**src/rtl/pipe_ctrl_pkg.sv**
```systemverilog
// Shared opcode, ALU-op and per-stage control bundle definitions for the pipelined control unit.
package pipe_ctrl_pkg;

   localparam int OPC_W = 6;
   localparam int RA_W  = 5;
   localparam int AOP_W = 2;

   localparam logic [OPC_W-1:0] OP_RTYPE = 6'b000000;
   localparam logic [OPC_W-1:0] OP_LW    = 6'b100011;
   localparam logic [OPC_W-1:0] OP_SW    = 6'b101011;
   localparam logic [OPC_W-1:0] OP_BEQ   = 6'b000100;
   localparam logic [OPC_W-1:0] OP_ADDI  = 6'b001000;

   localparam logic [AOP_W-1:0] ALUOP_ADD   = 2'b00;
   localparam logic [AOP_W-1:0] ALUOP_SUB   = 2'b01;
   localparam logic [AOP_W-1:0] ALUOP_FUNCT = 2'b10;

   typedef struct packed {
      logic             illegal;
      logic             alu_src;
      logic [AOP_W-1:0] alu_op;
   } ex_ctrl_t;

   typedef struct packed {
      logic branch;
      logic mem_read;
      logic mem_write;
   } mem_ctrl_t;

   typedef struct packed {
      logic            mem_to_reg;
      logic            reg_write;
      logic [RA_W-1:0] wr_reg;
   } wb_ctrl_t;

   localparam ex_ctrl_t  EX_BUBBLE  = '0;
   localparam mem_ctrl_t MEM_BUBBLE = '0;
   localparam wb_ctrl_t  WB_BUBBLE  = '0;

endpackage

```
**src/rtl/ctrl_decode.sv**
```systemverilog
// Combinational opcode-to-control-bundle decode; zero latency, no flow control.
// Invalid slots and unknown opcodes produce an all-zero bundle; unknown opcodes also raise the illegal bit.
module ctrl_decode
   import pipe_ctrl_pkg::*;
(
   input  logic             id_valid,
   input  logic [OPC_W-1:0] id_opcode,
   input  logic [RA_W-1:0]  id_rt,
   input  logic [RA_W-1:0]  id_rd,
   output ex_ctrl_t         ex_o,
   output mem_ctrl_t        mem_o,
   output wb_ctrl_t         wb_o,
   output logic             uses_rt_o
);

   logic regdst;

   always_comb begin
      ex_o      = EX_BUBBLE;
      mem_o     = MEM_BUBBLE;
      wb_o      = WB_BUBBLE;
      uses_rt_o = 1'b0;
      regdst    = 1'b0;
      if (id_valid) begin
         case (id_opcode)
            OP_RTYPE: begin
               regdst         = 1'b1;
               wb_o.reg_write = 1'b1;
               ex_o.alu_op    = ALUOP_FUNCT;
               uses_rt_o      = 1'b1;
            end
            OP_LW: begin
               ex_o.alu_src    = 1'b1;
               ex_o.alu_op     = ALUOP_ADD;
               mem_o.mem_read  = 1'b1;
               wb_o.mem_to_reg = 1'b1;
               wb_o.reg_write  = 1'b1;
            end
            OP_SW: begin
               ex_o.alu_src    = 1'b1;
               ex_o.alu_op     = ALUOP_ADD;
               mem_o.mem_write = 1'b1;
               uses_rt_o       = 1'b1;
            end
            OP_BEQ: begin
               ex_o.alu_op  = ALUOP_SUB;
               mem_o.branch = 1'b1;
               uses_rt_o    = 1'b1;
            end
            OP_ADDI: begin
               ex_o.alu_src   = 1'b1;
               ex_o.alu_op    = ALUOP_ADD;
               wb_o.reg_write = 1'b1;
            end
            default: ex_o.illegal = 1'b1;
         endcase
         // Non-writing instructions carry register 0 so later stages never see a stale target.
         if (wb_o.reg_write)
            wb_o.wr_reg = regdst ? id_rd : id_rt;
      end
   end

endmodule

```
**src/rtl/pipe_ctrl_unit.sv**
```systemverilog
// Pipelined MIPS main control: decode in ID, carry bundles through ID/EX, EX/MEM, MEM/WB (ex +1, mem +2, wb +3 cycles).
// stall_in freezes all stages, flush_in zeroes ID/EX and EX/MEM; load-use bubbles only when LOAD_USE_DETECT_EN is defined.
module pipe_ctrl_unit
   import pipe_ctrl_pkg::*;
#(
   parameter int OPCODE_W = OPC_W,
   parameter int REG_AW   = RA_W,
   parameter int ALUOP_W  = AOP_W
) (
   input  logic                clk,
   input  logic                rst_n,
   input  logic                id_valid,
   input  logic [OPCODE_W-1:0] id_opcode,
   input  logic [REG_AW-1:0]   id_rs,
   input  logic [REG_AW-1:0]   id_rt,
   input  logic [REG_AW-1:0]   id_rd,
   input  logic                stall_in,
   input  logic                flush_in,
   output logic                hazard_stall,
   output logic                ex_alu_src,
   output logic [ALUOP_W-1:0]  ex_alu_op,
   output logic [REG_AW-1:0]   ex_wr_reg,
   output logic                mem_branch,
   output logic                mem_read,
   output logic                mem_write,
   output logic                wb_mem_to_reg,
   output logic                wb_reg_write,
   output logic [REG_AW-1:0]   wb_wr_reg,
   output logic                illegal_op
);

   ex_ctrl_t  dec_ex;
   mem_ctrl_t dec_mem;
   wb_ctrl_t  dec_wb;
   logic      dec_uses_rt;
   logic      hazard;

   ex_ctrl_t  idex_ex_q,   idex_ex_d;
   mem_ctrl_t idex_mem_q,  idex_mem_d;
   wb_ctrl_t  idex_wb_q,   idex_wb_d;
   mem_ctrl_t exmem_mem_q, exmem_mem_d;
   wb_ctrl_t  exmem_wb_q,  exmem_wb_d;
   wb_ctrl_t  memwb_wb_q,  memwb_wb_d;

   ctrl_decode u_decode (
      .id_valid  (id_valid),
      .id_opcode (id_opcode),
      .id_rt     (id_rt),
      .id_rd     (id_rd),
      .ex_o      (dec_ex),
      .mem_o     (dec_mem),
      .wb_o      (dec_wb),
      .uses_rt_o (dec_uses_rt)
   );

`ifdef LOAD_USE_DETECT_EN
   // The load sitting in ID/EX cannot forward in time for a dependent instruction in ID.
   always_comb begin
      hazard = ~flush_in & id_valid & idex_mem_q.mem_read & (idex_wb_q.wr_reg != '0)
             & ((idex_wb_q.wr_reg == id_rs) | (dec_uses_rt & (idex_wb_q.wr_reg == id_rt)));
   end
`else
   logic unused_hazard_inputs;
   assign unused_hazard_inputs = ^{id_rs, dec_uses_rt};
   assign hazard = 1'b0;
`endif

   always_comb begin
      idex_ex_d   = idex_ex_q;
      idex_mem_d  = idex_mem_q;
      idex_wb_d   = idex_wb_q;
      exmem_mem_d = exmem_mem_q;
      exmem_wb_d  = exmem_wb_q;
      memwb_wb_d  = memwb_wb_q;
      if (flush_in) begin
         idex_ex_d   = EX_BUBBLE;
         idex_mem_d  = MEM_BUBBLE;
         idex_wb_d   = WB_BUBBLE;
         exmem_mem_d = MEM_BUBBLE;
         exmem_wb_d  = WB_BUBBLE;
         if (!stall_in)
            memwb_wb_d = exmem_wb_q;
      end else if (!stall_in) begin
         if (hazard) begin
            idex_ex_d  = EX_BUBBLE;
            idex_mem_d = MEM_BUBBLE;
            idex_wb_d  = WB_BUBBLE;
         end else begin
            idex_ex_d  = dec_ex;
            idex_mem_d = dec_mem;
            idex_wb_d  = dec_wb;
         end
         exmem_mem_d = idex_mem_q;
         exmem_wb_d  = idex_wb_q;
         memwb_wb_d  = exmem_wb_q;
      end
   end

   always_ff @(posedge clk or negedge rst_n) begin
      if (!rst_n) begin
         idex_ex_q   <= EX_BUBBLE;
         idex_mem_q  <= MEM_BUBBLE;
         idex_wb_q   <= WB_BUBBLE;
         exmem_mem_q <= MEM_BUBBLE;
         exmem_wb_q  <= WB_BUBBLE;
         memwb_wb_q  <= WB_BUBBLE;
      end else begin
         idex_ex_q   <= idex_ex_d;
         idex_mem_q  <= idex_mem_d;
         idex_wb_q   <= idex_wb_d;
         exmem_mem_q <= exmem_mem_d;
         exmem_wb_q  <= exmem_wb_d;
         memwb_wb_q  <= memwb_wb_d;
      end
   end

   assign hazard_stall  = hazard;
   assign ex_alu_src    = idex_ex_q.alu_src;
   assign ex_alu_op     = idex_ex_q.alu_op;
   assign ex_wr_reg     = idex_wb_q.wr_reg;
   assign illegal_op    = idex_ex_q.illegal;
   assign mem_branch    = exmem_mem_q.branch;
   assign mem_read      = exmem_mem_q.mem_read;
   assign mem_write     = exmem_mem_q.mem_write;
   assign wb_mem_to_reg = memwb_wb_q.mem_to_reg;
   assign wb_reg_write  = memwb_wb_q.reg_write;
   assign wb_wr_reg     = memwb_wb_q.wr_reg;

endmodule
```
**config.mk**
```make
export PLATFORM = asap7
export DESIGN_NAME = pipe_ctrl_unit
export DESIGN_NICKNAME = d
export VERILOG_FILES = /design/src/rtl/pipe_ctrl_pkg.sv /design/src/rtl/ctrl_decode.sv /design/src/rtl/pipe_ctrl_unit.sv
export SDC_FILE = /design/constraint.sdc
export NUM_CORES = 1
export LEC_CHECK = 0
export BUFFER_PORTS_ARGS = -buffer_cell BUFx2_ASAP7_75t_R
export CORE_AREA = 1.2 1.2 9.5 9.7
export CORNER = TC
export CTS_BUF_LIST = BUFx4_ASAP7_75t_R BUFx8_ASAP7_75t_R BUFx16f_ASAP7_75t_R
export DETAILED_ROUTE_END_ITERATION = 10
export DIE_AREA = 0 0 10.7 10.9
export PLACE_DENSITY = 0.58
export SLEW_MARGIN = 15
export SYNTH_ARGS = -nofsm -noshare
export SYNTH_HDL_FRONTEND = slang
export SYNTH_SLANG_ARGS = --single-unit
```
**constraint.sdc**
```tcl
# times in ps, capacitances in fF
create_clock -name clk -period 180 [get_ports clk]
set_input_delay 27 -clock clk [delete_from_list [all_inputs] [get_ports clk]]
set_output_delay 27 -clock clk [all_outputs]
set_load 2 [all_outputs]
```
==> Word-level counts from Yosys, hierarchy flattened <==
Cells that the tools add are included.
{ "totals": {"output_inout_bits": 20, "in_bits": 26, "regBits": 31} }
{ "classes": {"muxes": 25, "n_eq_ne": 5, "reduce_logical": 4} }
{ "op_table": {"columns": ["operator", "n"], "rows": [
  ["7-bit 2-to-1 mux", 5],
  ["3-bit 2-to-1 mux", 5],
  ["6-bit == test, second input constant", 2],
  ["4-bit 2-to-1 mux", 3],
  ["5-bit 2-to-1 mux", 2],
  ["1-bit 2-to-1 mux", 9],
  ["6-bit by 3-bit == test with 1-bit output, second input constant", 1],
  ["6-bit by 4-bit == test with 1-bit output, second input constant", 1],
  ["6-bit logical NOT", 1],
  ["3-bit OR reduction", 2],
  ["5-bit OR reduction", 1],
  ["2-bit one-hot mux with 2 select lines", 1],
  ["2-bit by 1-bit != test with 1-bit output, second input constant", 1]
]} }

==> Logic depth before layout (Yosys ltp) <==
Gate-level depths: netlist (run 1).
{ "depth": {"word_depth": 8, "mapped_depth": 5, "depth_no_buf": 4} }

==> By module <==
A second synthesis (run 1) with hierarchy kept.
{ "unflattened": {"hier_cells": 194, "area_unflattened_um2": 26.681} }
{ "by_module_without_submodules": {"columns": ["module", "seq_area_each_um2", "area_per_inst_um2", "cells_per_inst", "n_inst"], "rows": [
  ["pipe_ctrl_unit", 11.751, 22.234, 149, 1],
  ["ctrl_decode", 0.000, 4.447, 45, 1]
]} }

==> Least setup slack after synthesis (run 1) <==
No wires, ideal clock.
{ "synth_path": {"kind": "in2reg", "from": "input port id_opcode[2]", "to": "register idex_wb_q, in the netlist ex_wr_reg[4]", "arrival_ps": 152.9, "setup_ps": 26.6, "slack_ps": 0.6, "stages": 5, "t_required_ps": 153.4, "path_buffers": 1, "path_cell_list": "OR5x1 BUFx6f INVx4 OAI21x1 OAI22x1"} }
{ "synth_via": {"elab_chain_cells": 8} }
{ "synth_lines": {"columns": ["element", "line", "source"], "rows": [
  ["from (decl)", "pipe_ctrl_unit.sv:13", "input logic [OPCODE_W-1:0] id_opcode,"],
  ["6-bit == test (tied with other cells)", "ctrl_decode.sv:25", "case (id_opcode)"],
  ["3-bit OR reduction (no source line) or 1-bit 2-to-1 mux (tied branches)", null, null],
  ["1-bit 2-to-1 mux (on tied branches)", "ctrl_decode.sv:25, ctrl_decode.sv:24", null],
  ["1-bit 2-to-1 mux or 5-bit 2-to-1 mux (tied branches)", "ctrl_decode.sv:24, ctrl_decode.sv:59", null],
  ["5-bit 2-to-1 mux *", "ctrl_decode.sv:58", "if (wb_o.reg_write)"],
  ["7-bit 2-to-1 mux *", "ctrl_decode.sv:24", "if (id_valid) begin"],
  ["7-bit 2-to-1 mux *", "pipe_ctrl_unit.sv:83", "end else if (!stall_in) begin"],
  ["7-bit 2-to-1 mux *", "pipe_ctrl_unit.sv:75", "if (flush_in) begin"],
  ["to (signal assigned)", "pipe_ctrl_unit.sv:110", "idex_wb_q <= idex_wb_d;"],
  ["to (decl)", "pipe_ctrl_unit.sv:40", "wb_ctrl_t idex_wb_q, idex_wb_d;"]
]} }
Every way passes the cells marked *; elsewhere a longest branch is shown, timed or not. The select of a mux whose other input is x is not followed.
A chain may end at the register's enable or synchronous reset.

==> Worst setup path after layout (run 1) <==
{ "layout_path": {"from": "register idex_wb_q, in the netlist ex_wr_reg[2]", "to": "output port ex_wr_reg[2]"} }
{ "layout_rtl": {"columns": ["element", "line", "source"], "rows": [
  ["to (decl)", "pipe_ctrl_unit.sv:22", "output logic [REG_AW-1:0] ex_wr_reg,"]
]} }
No word-level cell between the ends.

==> impl_metrics.py, run 1 <==
metrics = {
    "sta": {
        "fmax_mhz": 5314,
        "worst_slack_ps": -8.169,
        "final_max_slew_viol_count": 0,
        "fin_skew_ps": 2.624,
        "period_needed_ps": 188.2,
        "setup-tns-final_ps": -48.19,
        "hold_ws_ps": -1.715,
        "setup_viol": 10,
        "min_period_over_period": 1.045,
        "worst_pin_slew_ps": 128.8,
        "hold_viol_final": 4,
        "rsz0062_at_grt": "yes",
        "max_slew_margin": 0.5975,
    },
    "logic_synthesis": {
        "async_reset_ff_frac": 1.000,
        "dominantRegCellSynth": "DFFASRHQNx1",
        "postSynthCellCount": 141,
        "synth-seq-cells": 28,
        "ys_warn_count": 1,
        "syn_area_um2": 20.53,
        "synth_cell_type_count": 27,
        "syn_avg_cell_area_um2": 0.1456,
        "yosysSeqAreaShare": 0.5170,
    },
    "placed_design": {
        "gp_congestion": 0.4904,
        "place_area_um2": 26.33,
        "dp_slack_ps": -30.44,
        "io_buffers": 39,
        "dp_cells": 266,
        "detailed_place_hpwl_um": 306.7,
    },
    "power_and_ir_drop": {
        "power_mw": 0.3061,
        "powerDensity_nw_per_um2": 10210,
        "p_leak_nw": 22.56,
        "ir_drop_v": 0.003200,
    },
    "floorplan": {
        "io-pin-count": 46,
        "die_y_um": 10.90,
        "core-area_um2": 66.48,
        "start_util": 0.3088,
        "dieWidth_um": 10.70,
        "fp.dieArea_um2": 116.6,
        "std_cell_rows": 30,
    },
    "cells_and_area": {
        "final_util": 0.4511,
        "largest_reg_flops": 6,
        "layout_commonest_cell": "BUFx3",
        "syn_to_final_growth_pct": 46.09,
        "diodes": 0,
        "nNetsFinal": 273,
        "drive_gt1_frac": 0.4878,
        "final_cell_mix": "BUFx3 (58), BUFx2 (30), DFFASRHQNx1 (28), TIEHIx1 (28), INVx1 (27)",
        "final_area_um2": 29.99,
        "fin_cells": 306,
    },
    "route": {
        "drc": 0,
        "drtPass1Iterations": 2,
        "via_count": 1614,
        "m3_length_um": 191,
        "ant_nets": 0,
        "avgViaCountPerCell": 5.275,
        "wl_m4_um": 45,
        "m2_length_um": 177,
        "drt-total-wl_um": 422,
        "drt-wirelength-per-cell_um": 1.379,
        "drt_iter0_drc": 43,
    },
    "worst_setup_path": {
        "cp.arrival_ps": 161,
        "critPathRequiredTime_ps": 153,
        "path_cells": "INVx1 -> BUFx3",
        "crit_family": "flip-flops",
        "setup.worst_path.start": "ex_wr_reg[2]$_DFFE_PN0P_",
        "cp_slowest_cell": "DFFASRHQNx1",
        "path_buf_inv": 2,
        "crit_path_end_kind": "primary output",
        "crit_path_max_fanout": 2,
        "worst_path_largest_cell_delay_ps": 65,
        "path_class": "reg -> out",
        "crit_path_start_kind": "flop",
        "r2r_slack_ps": 26,
        "reg2reg_from": "mem_write$_DFFE_PN0P_",
    },
    "cts": {
        "clk_pin_slew_worst_paths_ps": 31,
        "cts_buffer_depth": 2,
        "root_buffer": "BUFx4",
        "cts_buffers": 3,
        "clk_latency_ps": 55,
        "htreeDepth": 1,
        "cts_sinks": 28,
        "cts_tree": "done",
    },
    "status": {
        "status": "finished, violations left",
        "violations": "hold timing, setup timing",
    },
    "grt": {
        "first_global_vias": 1454,
        "grt_pass1_wl_um": 671,
        "grt_usage": 0.04403,
        "grt_max_degree": 29,
        "grt-ovfl-total": 0,
    },
    "hold_path": {
        "hold_class": "in -> async",
    },
    "job": {
        "max_cap_viol_count": 0,
    },
}
## cell usage after synthesis, drive strengths merged, types with 3 or more instances
master	instances	share of area
OAI22	5	0.036
OA211	9	0.051
NAND2	17	0.072
OAI21	3	0.017
AO32	3	0.017
BUF	14	0.054
AOI21	5	0.028
INV	29	0.065
OA21	12	0.060
DFFASRHQN	28	0.52
## cell families (layout without fill, tap and decap cells)
family | after synthesis | count (layout) | synth area share
flip-flops | 28 | 28 | 0.5170
other | 2 | 29 | 0.004261
AO/OA/AOI/OAI | 41 | 41 | 0.2315
AND/OR/NAND/NOR | 27 | 27 | 0.1286
buffers and inverters | 43 | 121 | 0.1186
## routing by layer
metal  vias up  GRT usage  part of all wire
M7           -          0                 0
M6           0          0                 0
M5           0    0.01087             0.021
M4          15    0.02607              0.11
M3          69    0.07796              0.45
M2         891     0.1022              0.42
M1         639          -                 -
## power by group
part	leakage [nW]	switching, mW	internal [mW]
logic	17.8	0.0408	0.0446
registers	4.28	0.00372	0.125
clock network	0.435	0.0590	0.0330
## worst reg2reg max path, stage delays in order, from the launching register on
cell	delay, ps
DFFASRHQNx1	65
BUFx3	23
BUFx3	17
NAND2x1	10
OA211x2	26
## cell type report
cell class	instances	area, um2
Timing Repair Buffer	88	7.261
Multi-Input combinational cell	68	7.392
Tap cell	60	1.750
Clock inverter	1	0.07290
Fill cell	372	36.49
Inverter	29	1.327
Sequential cell	28	10.61
Tie cell	29	1.268
Clock buffer	3	0.3062
## path summary, 6_finish.rpt
check / end / cells past startpoint
min: wb_wr_reg[2]$_DFFE_PN0N_ / 2
min reg2reg: idex_wb_q[5]$_DFFE_PN0P_ / 1
min in group clk: ex_wr_reg[1]$_DFFE_PN0P_ / 4
max in group asynchronous: ex_alu_src$_DFFE_PN0P_ / 2
max: ex_wr_reg[2] / 2
max reg2reg: mem_write$_DFFE_PN0P_ / 4
## timing repair
item,in CTS,in global routing
setup endpoints to repair,18,19
endpoints found under the hold margin,34,0
hold buffers,10,0
gates resized for setup,15,4
setup buffers,17,9
No activity file was read; power rests on OpenSTA's default activity.
==> run 2, diff against run 1 <==
GPL_TIMING_DRIVEN = 0   (was not set)
SKIP_CTS_REPAIR_TIMING = 1   (was not set)
==> impl_metrics.py, run 2 (synthesis gave the netlist of run 1 again) <==
metrics = {
    "status": {
        "status": "finished, violations left",
        "violations": "hold timing, setup timing",
    },
    "worst_setup_path": {
        "crit_path_max_fanout": 2,
        "reg2reg_from": "mem_read$_DFFE_PN0P_",
        "crit_path_start_kind": "flop",
        "critPathRequiredTime_ps": 153,
        "path_class": "reg -> out",
        "crit_path_end_kind": "primary output",
        "cp.arrival_ps": 160,
        "setup.worst_path.start": "ex_wr_reg[4]$_DFFE_PN0P_",
    },
    "route": {
        "drt-total-wl_um": 403,
        "drtPass1Iterations": 3,
        "ant_nets": 0,
        "drt_iter0_drc": 67,
        "avgViaCountPerCell": 5.100,
        "drt-wirelength-per-cell_um": 1.394,
        "drc": 0,
        "via_count": 1474,
    },
    "cells_and_area": {
        "final_cell_mix": "BUFx3 (37), BUFx2 (33), DFFASRHQNx1 (28), TIEHIx1 (28), INVx1 (27)",
        "final_util": 0.4289,
        "diodes": 0,
        "drive_gt1_frac": 0.4498,
        "multi_input_area_um2": 7.392,
        "nFillCells": 378,
        "syn_to_final_growth_pct": 38.92,
        "fin_cells": 289,
        "layout_commonest_cell": "BUFx3",
        "nNetsFinal": 256,
        "largest_reg_flops": 6,
        "register_area_um2": 10.61,
    },
    "placed_design": {
        "dp_slack_ps": -26.56,
        "gp_congestion": 0.4901,
        "detailed_place_hpwl_um": 308.7,
        "dp_cells": 266,
        "io_buffers": 38,
    },
    "floorplan": {
        "start_util": 0.3088,
        "core-area_um2": 66.48,
        "std_cell_rows": 30,
        "dieWidth_um": 10.70,
        "io-pin-count": 46,
        "die_y_um": 10.90,
        "fp.dieArea_um2": 116.6,
    },
    "power_and_ir_drop": {
        "power_mw": 0.2939,
        "ir_drop_v": 0.003492,
        "powerDensity_nw_per_um2": 10310,
        "p_leak_nw": 20.54,
    },
    "sta": {
        "worst_pin_slew_ps": 130.8,
        "min_period_over_period": 1.039,
        "setup_viol": 8,
        "worst_slack_ps": -7.078,
        "setup-tns-final_ps": -39.22,
        "final_max_slew_viol_count": 0,
        "max_slew_margin": 0.5914,
        "period_needed_ps": 187.1,
        "fmax_mhz": 5345,
        "rsz0062_at_grt": "yes",
        "fin_skew_ps": 0.4109,
        "hold_viol_final": 4,
        "hold_ws_ps": -2.276,
    },
    "cts": {
        "cts_tree": "done",
        "htreeDepth": 1,
        "cts_sinks": 28,
        "clk_latency_ps": 55,
        "root_buffer": "BUFx4",
        "cts_buffer_depth": 2,
        "clk_pin_slew_worst_paths_ps": 29,
        "cts_buffers": 3,
    },
    "grt": {
        "grt_max_degree": 29,
        "grt-ovfl-total": 0,
        "first_global_vias": 1434,
        "grt_pass1_wl_um": 646,
        "grt_usage": 0.04270,
    },
    "job": {
        "max_cap_viol_count": 0,
    },
    "hold_path": {
        "hold_class": "in -> async",
    },
}
==> run 2: cell count changes in the layout (fill, tap and decap cells not counted) <==
cell,delta
BUFx2,+3
BUFx3,-21
BUFx6f,+1
==> run 2: path summary, 6_finish.rpt <==
path	to	slack, ps	depth (start not counted)
setup / recovery	ex_wr_reg[4]	-7	2
hold / removal	wb_wr_reg[0]$_DFFE_PN0N_	-2	2
setup reg to reg	mem_read$_DFFE_PN0P_	40	3
hold reg to reg	idex_wb_q[5]$_DFFE_PN0P_	56	1
max in group asynchronous	illegal_op$_DFFE_PN0P_	146	2
min in group clk	ex_wr_reg[0]$_DFFE_PN0P_	0.3	4
==> run 2: cell type report <==
type	instances	area share
plain buffers	8	0.02352
clock buffers	3	0.01074
flip-flops and latches	28	0.3722
repair buffers	63	0.1794
well taps	60	0.06135
tie cells	29	0.04448
multi-input cells	68	0.2592
inverters	29	0.04652
clock inverters	1	0.002556
==> run 2: power breakdown <==
group	switching, mW	internal (mW)
Sequential	0.00374	0.125
Clock	0.0562	0.0329
Combinational	0.0388	0.0371
Total	0.0987	0.195
==> run 2: stage by stage <==
step | hold slack [ps] | area, um2
after floorplan | 5.837 | 21.71
after global placement | 52.04 | 26.23
after detailed placement | 52.43 | 26.23
after CTS | -12.27 | 26.61
after global routing | 0.1936 | 28.52
final | -2.276 | 28.52
==> run 2: layer usage <==
metal  up-vias  routed length (um)  track usage
M1         605                   -            -
M7           -                   0            0
M2         793                 167      0.09169
M3          58                 183      0.07822
M4          18                  41      0.02783
M5           0                  10      0.01262
M6           0                   0            0
==> run 2: worst max-delay path, stage by stage, from the launching register on <==
cell and delay (ps):
DFFASRHQNx1 65, INVx1 18, BUFx3 22
==> run 3, diff against run 2 <==
SETUP_SLACK_MARGIN = 2.0   (was not set)
==> impl_metrics.py, run 3 (synthesis gave the netlist of run 1 again) <==
metrics = {
    "status": {
        "status": "finished, violations left",
        "violations": "setup timing",
    },
    "hold_path": {
        "hold_class": "in -> reg",
        "hold_depth": 4,
    },
    "cts": {
        "cts_tree": "done",
        "cts_sinks": 28,
        "htreeDepth": 1,
        "cts_buffer_depth": 2,
        "root_buffer": "BUFx4",
        "cts_buffers": 3,
        "clk_pin_slew_worst_paths_ps": 29,
        "clk_latency_ps": 54,
    },
    "job": {
        "max_cap_viol_count": 0,
    },
    "cells_and_area": {
        "nFillCells": 377,
        "drive_gt1_frac": 0.4449,
        "layout_commonest_cell": "BUFx3",
        "final_cell_mix": "BUFx3 (37), BUFx2 (31), DFFASRHQNx1 (28), TIEHIx1 (28), INVx1 (27)",
        "diodes": 0,
        "syn_to_final_growth_pct": 38.70,
        "nNetsFinal": 254,
        "fin_cells": 287,
        "largest_reg_flops": 6,
    },
    "sta": {
        "setup-tns-final_ps": -38.52,
        "setup_viol": 7,
        "fmax_mhz": 5345,
        "worst_slack_ps": -7.108,
        "worst_pin_slew_ps": 125.3,
        "min_period_over_period": 1.039,
        "rsz0062_at_grt": "yes",
        "hold_ws_ps": 0.6509,
        "final_max_slew_viol_count": 0,
        "period_needed_ps": 187.1,
        "hold_viol_final": 0,
        "fin_skew_ps": 0.5647,
        "max_slew_margin": 0.6083,
    },
    "grt": {
        "grt_usage": 0.04134,
        "first_global_vias": 1366,
        "grt_pass1_wl_um": 625,
        "grt_max_degree": 29,
        "grt-ovfl-total": 0,
    },
    "worst_setup_path": {
        "crit_path_start_kind": "flop",
        "cp.arrival_ps": 160,
        "crit_path_max_fanout": 2,
        "critPathRequiredTime_ps": 153,
        "ff2ff_path_depth": 3,
        "path_class": "reg -> out",
        "crit_path_end_kind": "primary output",
    },
    "power_and_ir_drop": {
        "cell_internal_pwr_mw": 0.2115,
        "p_leak_nw": 20.47,
        "ir_drop_v": 0.003910,
        "seqPwrFrac": 0.419,
        "p_sw_frac": 0.3136,
        "p_sw_mw": 0.09664,
        "p_clk_frac": 0.334,
        "pwr-share-comb": 0.247,
        "powerDensity_nw_per_um2": 10820,
    },
    "route": {
        "drt_iter0_drc": 43,
        "drt-total-wl_um": 407,
        "drt-wirelength-per-cell_um": 1.418,
        "m3_length_um": 182,
        "ant_nets": 0,
        "m2_length_um": 164,
        "drtPass1Iterations": 3,
        "wl_m4_um": 50,
        "drc": 0,
        "avgViaCountPerCell": 5.160,
        "via_count": 1481,
    },
    "floorplan": {
        "std_cell_rows": 30,
        "die_y_um": 10.90,
        "core-area_um2": 66.48,
        "io-pin-count": 46,
        "dieWidth_um": 10.70,
        "fp.dieArea_um2": 116.6,
        "start_util": 0.3088,
    },
    "placed_design": {
        "gp_congestion": 0.4925,
        "dp_slack_ps": -23.80,
        "detailed_place_hpwl_um": 308,
        "dp_cells": 266,
        "io_buffers": 38,
    },
}
run 3: cell count changes in the layout (fill, tap and decap cells not counted), sizes merged:
| cell | previous run | this run |
|---|---|---|
| BUF | 74 | 73 |
| INV | 30 | 29 |
run 3: final cells by class:
cell class / instances / area [um2] / share of cell area
multi-input combinational: 68 / 7.392 / 0.2596
timing repair buffer: 61 / 4.972 / 0.1746
tap: 60 / 1.750 / 0.06144
sequential: 28 / 10.61 / 0.3728
inverter: 29 / 1.327 / 0.04660
tie: 29 / 1.268 / 0.04455
clock buffer: 4 / 0.4811 / 0.01690
buffer: 8 / 0.6707 / 0.02355
run 3: final timing paths:
path,slack [ps],end,start
setup reg to reg,39,mem_read$_DFFE_PN0P_,mem_read$_DFFE_PN0P_
setup / recovery,-7,ex_wr_reg[1],ex_wr_reg[1]$_DFFE_PN0P_
hold reg to reg,56,idex_wb_q[5]$_DFFE_PN0P_,idex_wb_q[5]$_DFFE_PN0P_
max in group asynchronous,147,illegal_op$_DFFE_PN0P_,rst_n
min in group asynchronous,1,wb_wr_reg[4]$_DFFE_PN0N_,rst_n
hold / removal,0.7,ex_wr_reg[0]$_DFFE_PN0P_,id_rt[0]
run 3: power by group through the flow:
| stage | clock network [mW] | logic, mW | registers [mW] |
|---|---|---|---|
| after floorplan | 0 | 0.0419 | 0.133 |
| after global placement | 0 | 0.0639 | 0.133 |
| after detailed placement | 0 | 0.0641 | 0.133 |
| after CTS | 0.105 | 0.0643 | 0.129 |
| after global routing | 0.109 | 0.0813 | 0.129 |
| final | 0.103 | 0.0761 | 0.129 |
run 3: routing by layer:
layer,global-route usage,part of all wire
M7,0,0
M6,0,0
M5,0.01262,0.025
M4,0.02818,0.12
M3,0.07356,0.45
M2,0.08978,0.40
run 3: worst max-delay path, stage by stage (launching register included):
cell         delay (ps)
DFFASRHQNx1          66
INVx1                18
BUFx3                22
run 3: per-stage QoR:
stage                     total power [mW]  instance area (um2)  utilization
after floorplan                     0.1747                21.71            -
after global placement              0.1971                26.23       0.3945
after detailed placement            0.1974                26.23       0.3945
after CTS                           0.2984                26.71       0.4018
after global routing                0.3197                28.47       0.4283
final                               0.3081                28.47       0.4283
